**config.mk**
```make
export PLATFORM = asap7
export DESIGN_NAME = alu_z_stage
export DESIGN_NICKNAME = d
export VERILOG_FILES = /design/src/rtl/alu_z_stage.sv
export SDC_FILE = /design/constraint.sdc
export NUM_CORES = 1
export LEC_CHECK = 0
export BUFFER_PORTS_ARGS = -buffer_cell BUFx2_ASAP7_75t_R
export CORE_ASPECT_RATIO = 1.5
export CORE_MARGIN = 0.5
export CORE_UTILIZATION = 45
export CORNER = BC
export CTS_CLUSTER_DIAMETER = 15
export DETAILED_ROUTE_END_ITERATION = 12
export HOLD_SLACK_MARGIN = 3.0
export PLACE_DENSITY = 0.8
export SETUP_SLACK_MARGIN = 20.0
export SYNTH_ARGS = -nofsm -noshare
export SYNTH_HDL_FRONTEND = slang
export SYNTH_SLANG_ARGS = --single-unit
```
**constraint.sdc**
```tcl
# times in ps, capacitances in fF
create_clock -name clock -period 170 [get_ports clock]
set_clock_uncertainty 5 [all_clocks]
set_input_delay 25.5 -clock clock [delete_from_list [all_inputs] [get_ports clock]]
set_output_delay 25.5 -clock clock [all_outputs]
set_load 2 [all_outputs]
```
**src/rtl/alu_z_stage.sv**
```systemverilog
// Operand/result stage around the combinational ALU: holds operands for a
// settle window, then captures the ALU result into the Zlo/Zhi pair.
module alu_z_stage #(
  parameter int unsigned SETTLE_CYCLES = 2,
  parameter bit          MASK_SHAMT    = 1'b1
) (
  input  logic        clock,
  input  logic        clear,
  input  logic        start,
  input  logic [4:0]  op_in,
  input  logic        shift_op,
  input  logic        wide_op,
  input  logic [31:0] a_in,
  input  logic [31:0] b_in,
  output logic [31:0] alu_a,
  output logic [31:0] alu_b,
  output logic [4:0]  alu_op,
  input  logic [31:0] alu_rz_lo,
  input  logic [31:0] alu_rz_hi,
  output logic [31:0] zlo_out,
  output logic [31:0] zhi_out,
  output logic        busy,
  output logic        done
);

  // state | meaning
  // IDLE  | waiting for start, operands and Z hold
  // EXEC  | operands driven to the ALU, settle counter running
  // DONE  | Z just captured; a new start is accepted here
  typedef enum logic [1:0] {
    IDLE = 2'd0,
    EXEC = 2'd1,
    DONE = 2'd2
  } state_t;

  localparam logic [3:0] CNT_INIT = 4'(SETTLE_CYCLES - 1);

  state_t     state;
  state_t     state_nxt;
  logic [3:0] cnt;
  logic       wide_q;
  logic       accept;

  always_comb begin
    state_nxt = state;
    accept    = 1'b0;
    case (state)
      IDLE, DONE: begin
        if (start) begin
          accept    = 1'b1;
          state_nxt = EXEC;
        end else begin
          state_nxt = IDLE;
        end
      end
      EXEC: begin
        if (cnt == 4'd0) state_nxt = DONE;
      end
      default: state_nxt = IDLE;
    endcase
  end

  always_ff @(posedge clock) begin
    if (clear) begin
      state   <= IDLE;
      cnt     <= 4'd0;
      wide_q  <= 1'b0;
      alu_a   <= 32'h0;
      alu_b   <= 32'h0;
      alu_op  <= 5'h0;
      zlo_out <= 32'h0;
      zhi_out <= 32'h0;
    end else begin
      state <= state_nxt;
      if (accept) begin
        alu_a  <= a_in;
        alu_op <= op_in;
        // masking the count to 5 bits turns any rotate into a mod-32 rotate
        alu_b  <= (MASK_SHAMT && shift_op) ? {27'b0, b_in[4:0]} : b_in;
        wide_q <= wide_op;
        cnt    <= CNT_INIT;
      end else if (state == EXEC) begin
        if (cnt != 4'd0) begin
          cnt <= cnt - 4'd1;
        end else begin
          zlo_out <= alu_rz_lo;
          zhi_out <= wide_q ? alu_rz_hi : 32'h0;
        end
      end
    end
  end

  assign busy = (state == EXEC);
  assign done = (state == DONE);

endmodule

```
; Word level (Yosys, flattened, before mapping)
; Index checks and enable logic that the tools add are counted.
[classes]
n_addsub = 1
n_eq_ne = 3
n_mux = 10
bitwise = 2
reduce_logical = 10
[ops]
columns = op, count
row1 = two-way mux 32 bit, 2
row2 = two-way mux 1 bit, 6
row3 = zero test 4 bit, 1
row4 = one-hot mux 2 bit (2 select lines), 1
row5 = AND reduction 2 bit, 2
row6 = nonzero test 2 bit, 2
row7 = nonzero test 4 bit, 1
row8 = OR reduction 2 bit, 2
row9 = "subtractor 4 x 1 -> 4 bit, second input constant", 1
row10 = AND reduction 3 bit, 1
row11 = "== test 2 x 1 -> 1 bit, second input constant", 1
row12 = "== test 2 bit, second input constant", 1
row13 = zero test 2 bit, 1
row14 = two-way mux 2 bit, 1
row15 = "!= test 2 x 1 -> 1 bit, second input constant", 1
row16 = inverter 1 bit, 2
[totals]
regBits = 140
input_bits = 138
output_inout_bits = 135
wordCells = 35

; Longest topological paths before layout
; Gate-level depths: netlist of run 1.
[depth]
word_depth = 5
mapped_depth = 7

; Worst setup path before layout of run 1
; Ideal clock, no wire load.
[synth_timing]
path_kind = register -> register
from = reg cnt[0]
to = reg zhi_out[12]
arrival_ps = 166.1
t_required_ps = 149.6
slack_ps = -16.5
stages_incl_launch_ff = 7
n_path_buf = 2
path_cell_list = DFFHQNx1 > NAND2x1 > OR5x1 > BUFx6f > BUFx6f > OR4x2 > NAND2x2
[synth_via]
elab_chain_cells = 3
[synth_rtl]
columns = element, line_no
row1 = "start, declared", 40  ; logic [3:0] cnt;
row2 = "start signal, assigned", 84  ; cnt <= cnt - 4'd1;
row3 = nonzero test 4 bit, 83  ; if (cnt != 4'd0) begin
row4 = inverter 1 bit (no source line), n/a
row5 = AND reduction 3 bit (no source line), n/a
row6 = "end signal, assigned", 87  ; zhi_out <= wide_q ? alu_rz_hi : 32'h0;
row7 = "end, declared", 21  ; output logic [31:0] zhi_out,
; Every way passes these cells.
; A chain may end at the register's enable or synchronous reset.

; Worst setup path after layout of run 1
[layout_timing]
from = reg cnt[0]
to = reg zlo_out[5]
[layout_via]
elab_chain_cells = 3
[layout_rtl]
columns = element, line_no
row1 = nonzero test 4 bit, 83
row2 = inverter 1 bit (no source line), n/a
row3 = AND reduction 3 bit (no source line), n/a
row4 = "end signal, assigned", 86  ; zlo_out <= alu_rz_lo;
row5 = "end, declared", 20  ; output logic [31:0] zlo_out,
; Every way passes these cells.

==> out/results.tsv, run 1 <==
metric	value	unit
synth-simple-area-share	21.6	%
route.m4.wl	308	um
rsz0062_at_grt	true	
violations	negative setup slack	
start_util	45.8	%
power_leakage	107	nW
cp_max_fo	31	
r2r-start	cnt[0]	
fin_setup_tns	-1401	ps
synth-adder-area-share	0	%
hold_depth	6	
cp_cell_sequence	NAND2x1, OR5x2, BUFx6f, BUFx12f, OR2x2, OA211x2	
rows	61	
startpoint	cnt[0]	
num_vias	9549	
seqCellArea	40.8	um2
postRouteAntennaNets	0	
nFillCells	607	
nNetsFinal	1531	
whs	2.91	ps
hp-class	in -> reg	
finalHoldViolCount	0	
netlist_area	83.5	um2
path_clk_slew	11	ps
fin_crit_sh	115	%
area_delta_synth_final	83.3	%
antennaDiodeCount	0	
grt_overflow_total	0	
ir_worst_vdd	16.9	mV
yosys_register_bits	140	
avgSynthCellArea	0.127	um2
coreArea	182	um2
first_iter_violations	156	
cpPeakStageDelay	49	ps
power_density	25000	nW/um2
synthXorXnorAreaFrac	0	%
design_area	153	um2
path_class	reg -> reg	
utilization	84.0	%
holdCritStartpoint	alu_rz_hi[8]	
place_ws	-16.8	ps
grt_pass1_vias	8399	
endpoint_kind	flip-flop	
drive_gt1_share	68.2	%
htreeDepth	4	
ys_seq_area_share	48.9	%
min_period	195	ps
post_dp_cell_area	106	um2
cp-start-kind	flip-flop	
totalWireLength	3.16	mm
io_buffers	272	
finalPower	3.82	mW
clk_latency	64	ps
die_y	17.7	um
rr_worst_depth	6	
hpwl	1.34	mm
gr-usage-all-layers	14.2	%
grt_max_degree	60	
gr-usage-m3	31.5	%
grt.busiest_layer	M3	
grt_use_m4	4.27	%
drc	0	
cts_buffer_depth	2	
worstHoldEndpoint	zhi_out[8]	
multiInputGateArea	32.0	um2
firstDrtPassIters	4	
drv_slew	0	
critical_path.slowest_cell	DFFHQNx2	
crit_required	223	ps
synth-compound-area-share	15.4	%
yosysWarnings	1	
status	complete, but fails checks	
synth_comb_area_leader	simple AND/OR/NAND/NOR gates	
dpl.cell_count	1028	
worst_pin_slew	85.2	ps
reg2reg_to	zlo_out[5]	
cts_buffers	17	
drt-m2-wl	877	um
die_area	214	um2
wl_m3	1.78	mm
worst_slack	-25.1	ps
grt_pass1_wl	3.93	mm
relSlewSlack	73.4	%
finalSetupViolations	106	
place.gp.congestion	0.544	
worst_ep_arrival_time	248	ps
syn_inst	657	
reg2reg_setup_slack	-25	ps
ys_types	22	
grt.m2_usage	26.3	%
cts_root_buffer	BUFx4	
cts_tree	built	
fin_cells	1528	
path_delay_family	simple AND/OR/NAND/NOR gates	
maxCapViolCount	0	
clock_sinks	140	
synthesis.nets	795	
wl_per_cell	2.07	um
die_w	12.1	um
via_per_inst	6.25	
timing.fmax	5.13	GHz
ios	273	
critical_path_buf_inv_count	2	
[placed cells by master (no fill, tap or decap), drive strengths merged, types with 5 or more instances in the layout]
cell type / count
BUF: 793
INV: 175
DFFHQN: 140
NAND2: 77
OA211: 75
OR2: 32
OR3: 32
OR4: 30
AO32: 27
AND2: 5
[registers in the layout, indices dropped and copies added, names as in the netlist]
| register | flops |
|---|---|
| alu_b | 32 |
| alu_op | 5 |
| state | 2 |
| cnt | 4 |
| alu_a | 32 |
| zhi_out | 32 |
| zlo_out | 32 |
| wide_q | 1 |
[Yosys cell counts]
library cell	count	area, um2
AND2x2	5	0.437
AND3x1	4	0.350
AND4x1	2	0.204
AO21x1	4	0.350
AO32x1	27	3.15
AOI211x1	1	0.175
AOI21x1	2	0.233
AOI221x1	1	0.204
BUFx2	38	2.77
BUFx3	3	0.262
BUFx6f	9	1.31
DFFHQNx1	140	40.8
INVx1	170	7.44
NAND2x1	60	5.25
NAND2x2	16	2.33
NOR2x1	3	0.262
OA211x2	75	8.75
OR2x2	32	2.80
OR3x1	32	2.80
OR4x1	14	1.43
OR4x2	16	1.87
OR5x1	3	0.350
[layer usage]
layer  share of wire [%]  up-vias
M7                     0        -
M6                     0        0
M5                   6.0        0
M4                   9.8      241
M3                    56      849
M2                    28     4873
M1                     -     3586
[worst max-delay path by stage]
stage                             end  slack, ps  cells past startpoint
final                      zlo_out[5]        -25                      6
after CTS                        done        -18                      4
after detailed placement   zhi_out[6]        -17                      5
after global placement    zhi_out[20]        -14                      5
after global routing             done        -27                      4
after floorplan           zhi_out[15]        -10                      6
[worst register-to-register path: stages (launching register included)]
cell      delay (ps)
DFFHQNx2          49
NAND2x1           11
OR5x2             39
BUFx6f            18
BUFx12f           16
OR2x2             25
OA211x2           26
[final cells by class]
class,count,area share (%)
Timing Repair Buffer,766,41.2
Sequential cell,140,26.7
Multi-Input combinational cell,298,20.9
Inverter,170,4.88
Clock buffer,27,3.82
Tap cell,122,2.32
Clock inverter,5,0.238
[cells by family (layout without fill, tap and decap cells)]
family / after synthesis / count (layout)
buffers and inverters: 220 / 968
AND/OR/NAND/NOR: 187 / 188
flip-flops: 140 / 140
AO/OA/AOI/OAI: 110 / 110
[what timing repair did]
action / in CTS / in global routing
setup endpoints to repair: 268 / 273
pin swaps: 4 / 55
setup buffers: 56 / 50
hold buffers: 227 / 117
endpoints found under the hold margin: 139 / 111
cloned: 10 / 8
resized for setup: 168 / 43
[report_power, final]
group | switching, mW | internal [mW]
clock network | 0.523 | 0.979
logic | 0.379 | 0.552
registers | 0.0396 | 1.35
(Power assumes the default switching activity.)
==> run 2: changes to the inputs <==
--- a/config.mk
+++ b/config.mk
@@ -8,12 +8,12 @@
 export BUFFER_PORTS_ARGS = -buffer_cell BUFx2_ASAP7_75t_R
 export CORE_ASPECT_RATIO = 1.5
 export CORE_MARGIN = 0.5
-export CORE_UTILIZATION = 45
+export CORE_UTILIZATION = 50
 export CORNER = BC
 export CTS_CLUSTER_DIAMETER = 15
 export DETAILED_ROUTE_END_ITERATION = 12
 export HOLD_SLACK_MARGIN = 3.0
-export PLACE_DENSITY = 0.8
+export PLACE_DENSITY = 0.84
 export SETUP_SLACK_MARGIN = 20.0
 export SYNTH_ARGS = -nofsm -noshare
 export SYNTH_HDL_FRONTEND = slang
==> constraint.sdc (replaced) <==
# times in ps, capacitances in fF
create_clock -name clock -period 185 [get_ports clock]
set_clock_uncertainty 5 [all_clocks]
set_input_delay 27.75 -clock clock [delete_from_list [all_inputs] [get_ports clock]]
set_output_delay 27.75 -clock clock [all_outputs]
set_load 2 [all_outputs]
==> run 2 against run 1 <==
Net effect:
- the flow still finishes with violations (negative setup slack)
- non-clock buffer count decreased by 86
- total power decreased by 5.4%
- via count decreased by 2.2%
- cell count decreased by 6.1%
- critical path depth unchanged
- wire length increased by 1.3%
- flip-flop and latch count unchanged
- worst setup slack improved by 24 ps
- core utilization increased by 6.5 points
- critical path type unchanged
- critical endpoint is now zlo_out[12]
- highest routed layer unchanged
==> out/results.tsv, run 2 (same netlist as run 1, synthesis figures left out) <==
metric	value	unit
grt.m2_usage	28.3	%
die_w	11.6	um
cts_buffers	17	
die_area	194	um2
start_util	50.9	%
grt_max_degree	104	
htreeDepth	4	
crit_required	232	ps
finalHoldViolCount	0	
drv_slew	0	
fin_cells	1435	
drc	0	
grt_pass1_wl	3.71	mm
endpoint_kind	flip-flop	
io_buffers	272	
firstDrtPassIters	6	
worst_slack	-1.23	ps
final_common_cell	BUFx2	
power_leakage	102	nW
cp-start-kind	flip-flop	
wl_per_cell	2.23	um
rsz0062_at_grt	true	
place.gp.congestion	0.541	
maxCapViolCount	0	
cts_tree	built	
num_vias	9336	
timing.fmax	5.37	GHz
grt.busiest_layer	M3	
path_clk_slew	13	ps
ir_worst_vdd	16.0	mV
min_period	186	ps
violations	negative setup slack	
clock_sinks	140	
status	complete, but fails checks	
hpwl	1.31	mm
ios	273	
drive_gt1_share	68.4	%
first_iter_violations	157	
place_ws	3.96	ps
mostFrequentLayoutCells	BUFx2, INVx1, DFFHQNx1	
cts_root_buffer	BUFx4	
gr-usage-all-layers	14.9	%
gr-usage-m3	33.8	%
path_class	reg -> reg	
clk_latency	63	ps
via_per_inst	6.51	
nNetsFinal	1444	
grt_use_m4	4.91	%
cp_max_fo	5	
die_y	16.8	um
cts_buffer_depth	2	
coreArea	164	um2
antennaDiodeCount	0	
postRouteAntennaNets	0	
dpl.cell_count	1015	
hp-class	in -> reg	
relSlewSlack	69.4	%
finalSetupViolations	12	
power_density	24400	nW/um2
totalWireLength	3.20	mm
grt_pass1_vias	7868	
whs	4.83	ps
nFillCells	411	
multiInputGateArea	33.7	um2
rows	58	
area_delta_synth_final	77.6	%
seqCellArea	40.8	um2
worst_ep_arrival_time	233	ps
finalPower	3.62	mW
fin_crit_sh	101	%
grt_overflow_total	0	
worst_pin_slew	98.0	ps
[run 2: power breakdown]
| group | internal [mW] | switching (mW) |
|---|---|---|
| Clock | 0.984 | 0.524 |
| Sequential | 1.24 | 0.0431 |
| Combinational | 0.471 | 0.353 |
[run 2: layout make-up]
cell class / count / share of cell area (%)
tap: 116 / 2.28
clock buffer: 26 / 4.19
sequential: 140 / 27.5
timing repair buffer: 680 / 37.9
inverter: 170 / 5.03
clock inverter: 6 / 0.393
multi-input combinational: 297 / 22.7
[run 2: path summary, 6_finish.rpt]
kind | cells past startpoint | startpoint | to | slack [ps]
worst max-delay path | 6 | cnt[2] | zlo_out[12] | -1
worst min-delay path | 6 | alu_rz_hi[18] | zhi_out[18] | 5
worst max register to register | 6 | cnt[2] | zlo_out[12] | -1
worst min register to register | 2 | zhi_out[16] | zhi_out[16] | 40
[run 2: stage by stage]
stage | utilization [%] | TNS [ps] | instance area [um2]
floorplan | - | 0 | 83.8
detailed placement | 64.0 | 0 | 105
global route | 90.5 | -96.8 | 148
CTS | 79.3 | 0 | 130
finish | 90.5 | -10.1 | 148
global placement | 64.0 | 0 | 105
[run 2: timing repair]
action / in CTS / in global routing
setup buffers: 9 / 46
hold buffers: 213 / 98
pin swaps: 6 / 57
endpoints found under the setup margin: 67 / 188
cloned: 7 / 15
resized for setup: 38 / 136
hold endpoints to repair: 139 / 98
[run 2: per-layer routing]
metal  part of all wire, %  vias to the layer above  wire length (um)
M7                       0                        -                 0
M6                       0                        0                 0
M5                     6.8                        0               219
M4                      12                      262               374
M3                      54                      963              1710
M2                      28                     4700               889
M1                       -                     3411                 -
[run 2: worst max-delay path, stage by stage, from the launching register on]
cell and delay (ps):
DFFHQNx1 40, BUFx3 17, AND3x4 21, AND4x2 38
BUFx6f 20, BUFx6f 14, OA211x2 19
==> run 3: changes to the inputs <==
==> constraint.sdc (replaced) <==
# times in ps, capacitances in fF
create_clock -name clock -period 183 [get_ports clock]
set_clock_uncertainty 5 [all_clocks]
set_input_delay 27.45 -clock clock [delete_from_list [all_inputs] [get_ports clock]]
set_output_delay 27.45 -clock clock [all_outputs]
set_load 2 [all_outputs]
==> run 3 against run 2 <==
Net effect:
- the flow still finishes with violations (negative setup slack)
- sequential share of layout area rose by 0.84 points
- non-clock buffer count fell by 32
- clock power barely moved
- cell count fell by 2.2%
- via count fell by 2.4%
- sequential power barely moved
- core utilization fell by 2.7 points
- largest cell class unchanged
- largest power group unchanged
==> out/results.tsv, run 3 (same netlist as run 1, synthesis figures left out) <==
metric	value	unit
grt_max_degree	76	
cp_max_fo	15	
coreArea	164	um2
design_area	144	um2
hold_depth	6	
finalPower	3.58	mW
p_sw	870	uW
power_leakage	97.8	nW
die_w	11.6	um
critical_path.slowest_cell	OR5x2	
ios	273	
place.gp.congestion	0.543	
grt.m2_usage	29.1	%
p_seq_share	36.2	%
post_dp_cell_area	105	um2
totalWireLength	3.03	mm
die_y	16.8	um
status	complete, but fails checks	
io_buffers	272	
firstDrtPassIters	4	
rsz0062_at_grt	true	
endpoint_kind	flip-flop	
finalSetupViolations	42	
clk_latency	62	ps
grt_pass1_wl	3.76	mm
worst_ep_arrival_time	239	ps
p_comb_share	21.8	%
grt_pass1_vias	7957	
timing.fmax	5.35	GHz
start_util	50.9	%
fin_cells	1403	
grt_use_m4	4.71	%
rows	58	
drv_slew	0	
htreeDepth	4	
area_delta_synth_final	72.4	%
grt.busiest_layer	M3	
final_common_cell	BUFx2	
worst_pin_slew	97.3	ps
hpwl	1.33	mm
dpl.cell_count	1020	
rr_worst_depth	5	
path_clk_slew	12	ps
violations	negative setup slack	
cts_tree	built	
r2r-start	state[0]	
min_period	187	ps
power_frac_clock	42.0	%
clock_sinks	140	
gr-usage-all-layers	15.0	%
nNetsFinal	1413	
worst_slack	-4.05	ps
wl_per_cell	2.16	um
netSwitchingFraction	24.3	%
power_density	24900	nW/um2
drive_gt1_share	67.0	%
postRouteAntennaNets	0	
cts_root_buffer	BUFx4	
ir_worst_vdd	13.8	mV
worstHoldEndpoint	zhi_out[20]	
cp-start-kind	flip-flop	
cts_buffer_depth	2	
antennaDiodeCount	0	
first_iter_violations	133	
relSlewSlack	69.6	%
hp-class	in -> reg	
crit_required	235	ps
gr-usage-m3	33.3	%
grt_overflow_total	0	
reg2reg_setup_slack	-4	ps
die_area	194	um2
utilization	87.8	%
fin_crit_sh	102	%
cp_cell_sequence	BUFx3, OR5x2, BUFx4f, OR2x2, OA211x2	
path_class	reg -> reg	
maxCapViolCount	0	
holdCritStartpoint	alu_rz_hi[20]	
drc	0	
reg2reg_to	zlo_out[13]	
via_per_inst	6.50	
mostFrequentLayoutCells	BUFx2, INVx1, DFFHQNx1	
num_vias	9116	
whs	4.58	ps
p_int	2.71	mW
finalHoldViolCount	0	
cpPeakStageDelay	46	ps
cts_buffers	17	
run 3: worst max path at each step:
stage | start | end | slack (ps) | depth (start not counted)
floorplan | cnt[3] | zhi_out[15] | 3 | 6
global placement | cnt[2] | zhi_out[5] | 3 | 5
detailed placement | cnt[2] | zhi_out[5] | 0.2 | 5
CTS | state[0] | zhi_out[6] | -2 | 5
global route | state[0] | zlo_out[6] | -8 | 5
finish | state[0] | zlo_out[13] | -4 | 5
run 3: stage by stage:
| step | setup TNS (ps) | setup slack [ps] |
|---|---|---|
| floorplan | 0 | 2.72 |
| global placement | 0 | 3.17 |
| detailed placement | 0 | 0.223 |
| CTS | -16.2 | -2.02 |
| global route | -277 | -7.90 |
| finish | -58.8 | -4.05 |
run 3: worst max-delay path: cells and delay by family (launching register included):
| kind | cells | cell delay, ps |
|---|---|---|
| buffers and inverters | 2 | 42 |
| DFF | 1 | 41 |
| AOI/OAI and AO/OA | 1 | 25 |
| and+or+nand+nor | 2 | 66 |
run 3: power groups by stage:
| stage | clock (mW) | combinational, mW | sequential (mW) |
|---|---|---|---|
| 3_3_place_gp | 0 | 0.464 | 1.33 |
| 2_1_floorplan | 0 | 0.311 | 1.32 |
| 5_1_grt | 1.54 | 0.798 | 1.30 |
| 6_report | 1.51 | 0.779 | 1.30 |
| 3_5_place_dp | 0 | 0.467 | 1.33 |
| 4_1_cts | 1.50 | 0.619 | 1.30 |
run 3: routing by layer:
| layer | routed length [um] | vias up |
|---|---|---|
| M1 | - | 3349 |
| M2 | 841 | 4650 |
| M3 | 1650 | 892 |
| M4 | 335 | 225 |
| M5 | 209 | 0 |
| M6 | 0 | 0 |
| M7 | 0 | - |
run 3: timing repair:
| action | 4_1_cts | 5_1_grt |
|---|---|---|
| setup buffers | 10 | 40 |
| setup endpoints to repair | 95 | 188 |
| gates cloned | 10 | 8 |
| pin swaps | 21 | 48 |
| hold endpoints to repair | 139 | 69 |
| hold buffers | 215 | 69 |
| resized for setup | 44 | 96 |
run 3: final cells by class:
class,instances,area (um2)
timing repair buffer,648,52.4
inverter,170,7.46
multi-input combinational,298,33.2
clock buffer,28,6.47
sequential,140,40.8
fill,502,20.1
tap,116,3.38
clock inverter,3,0.248
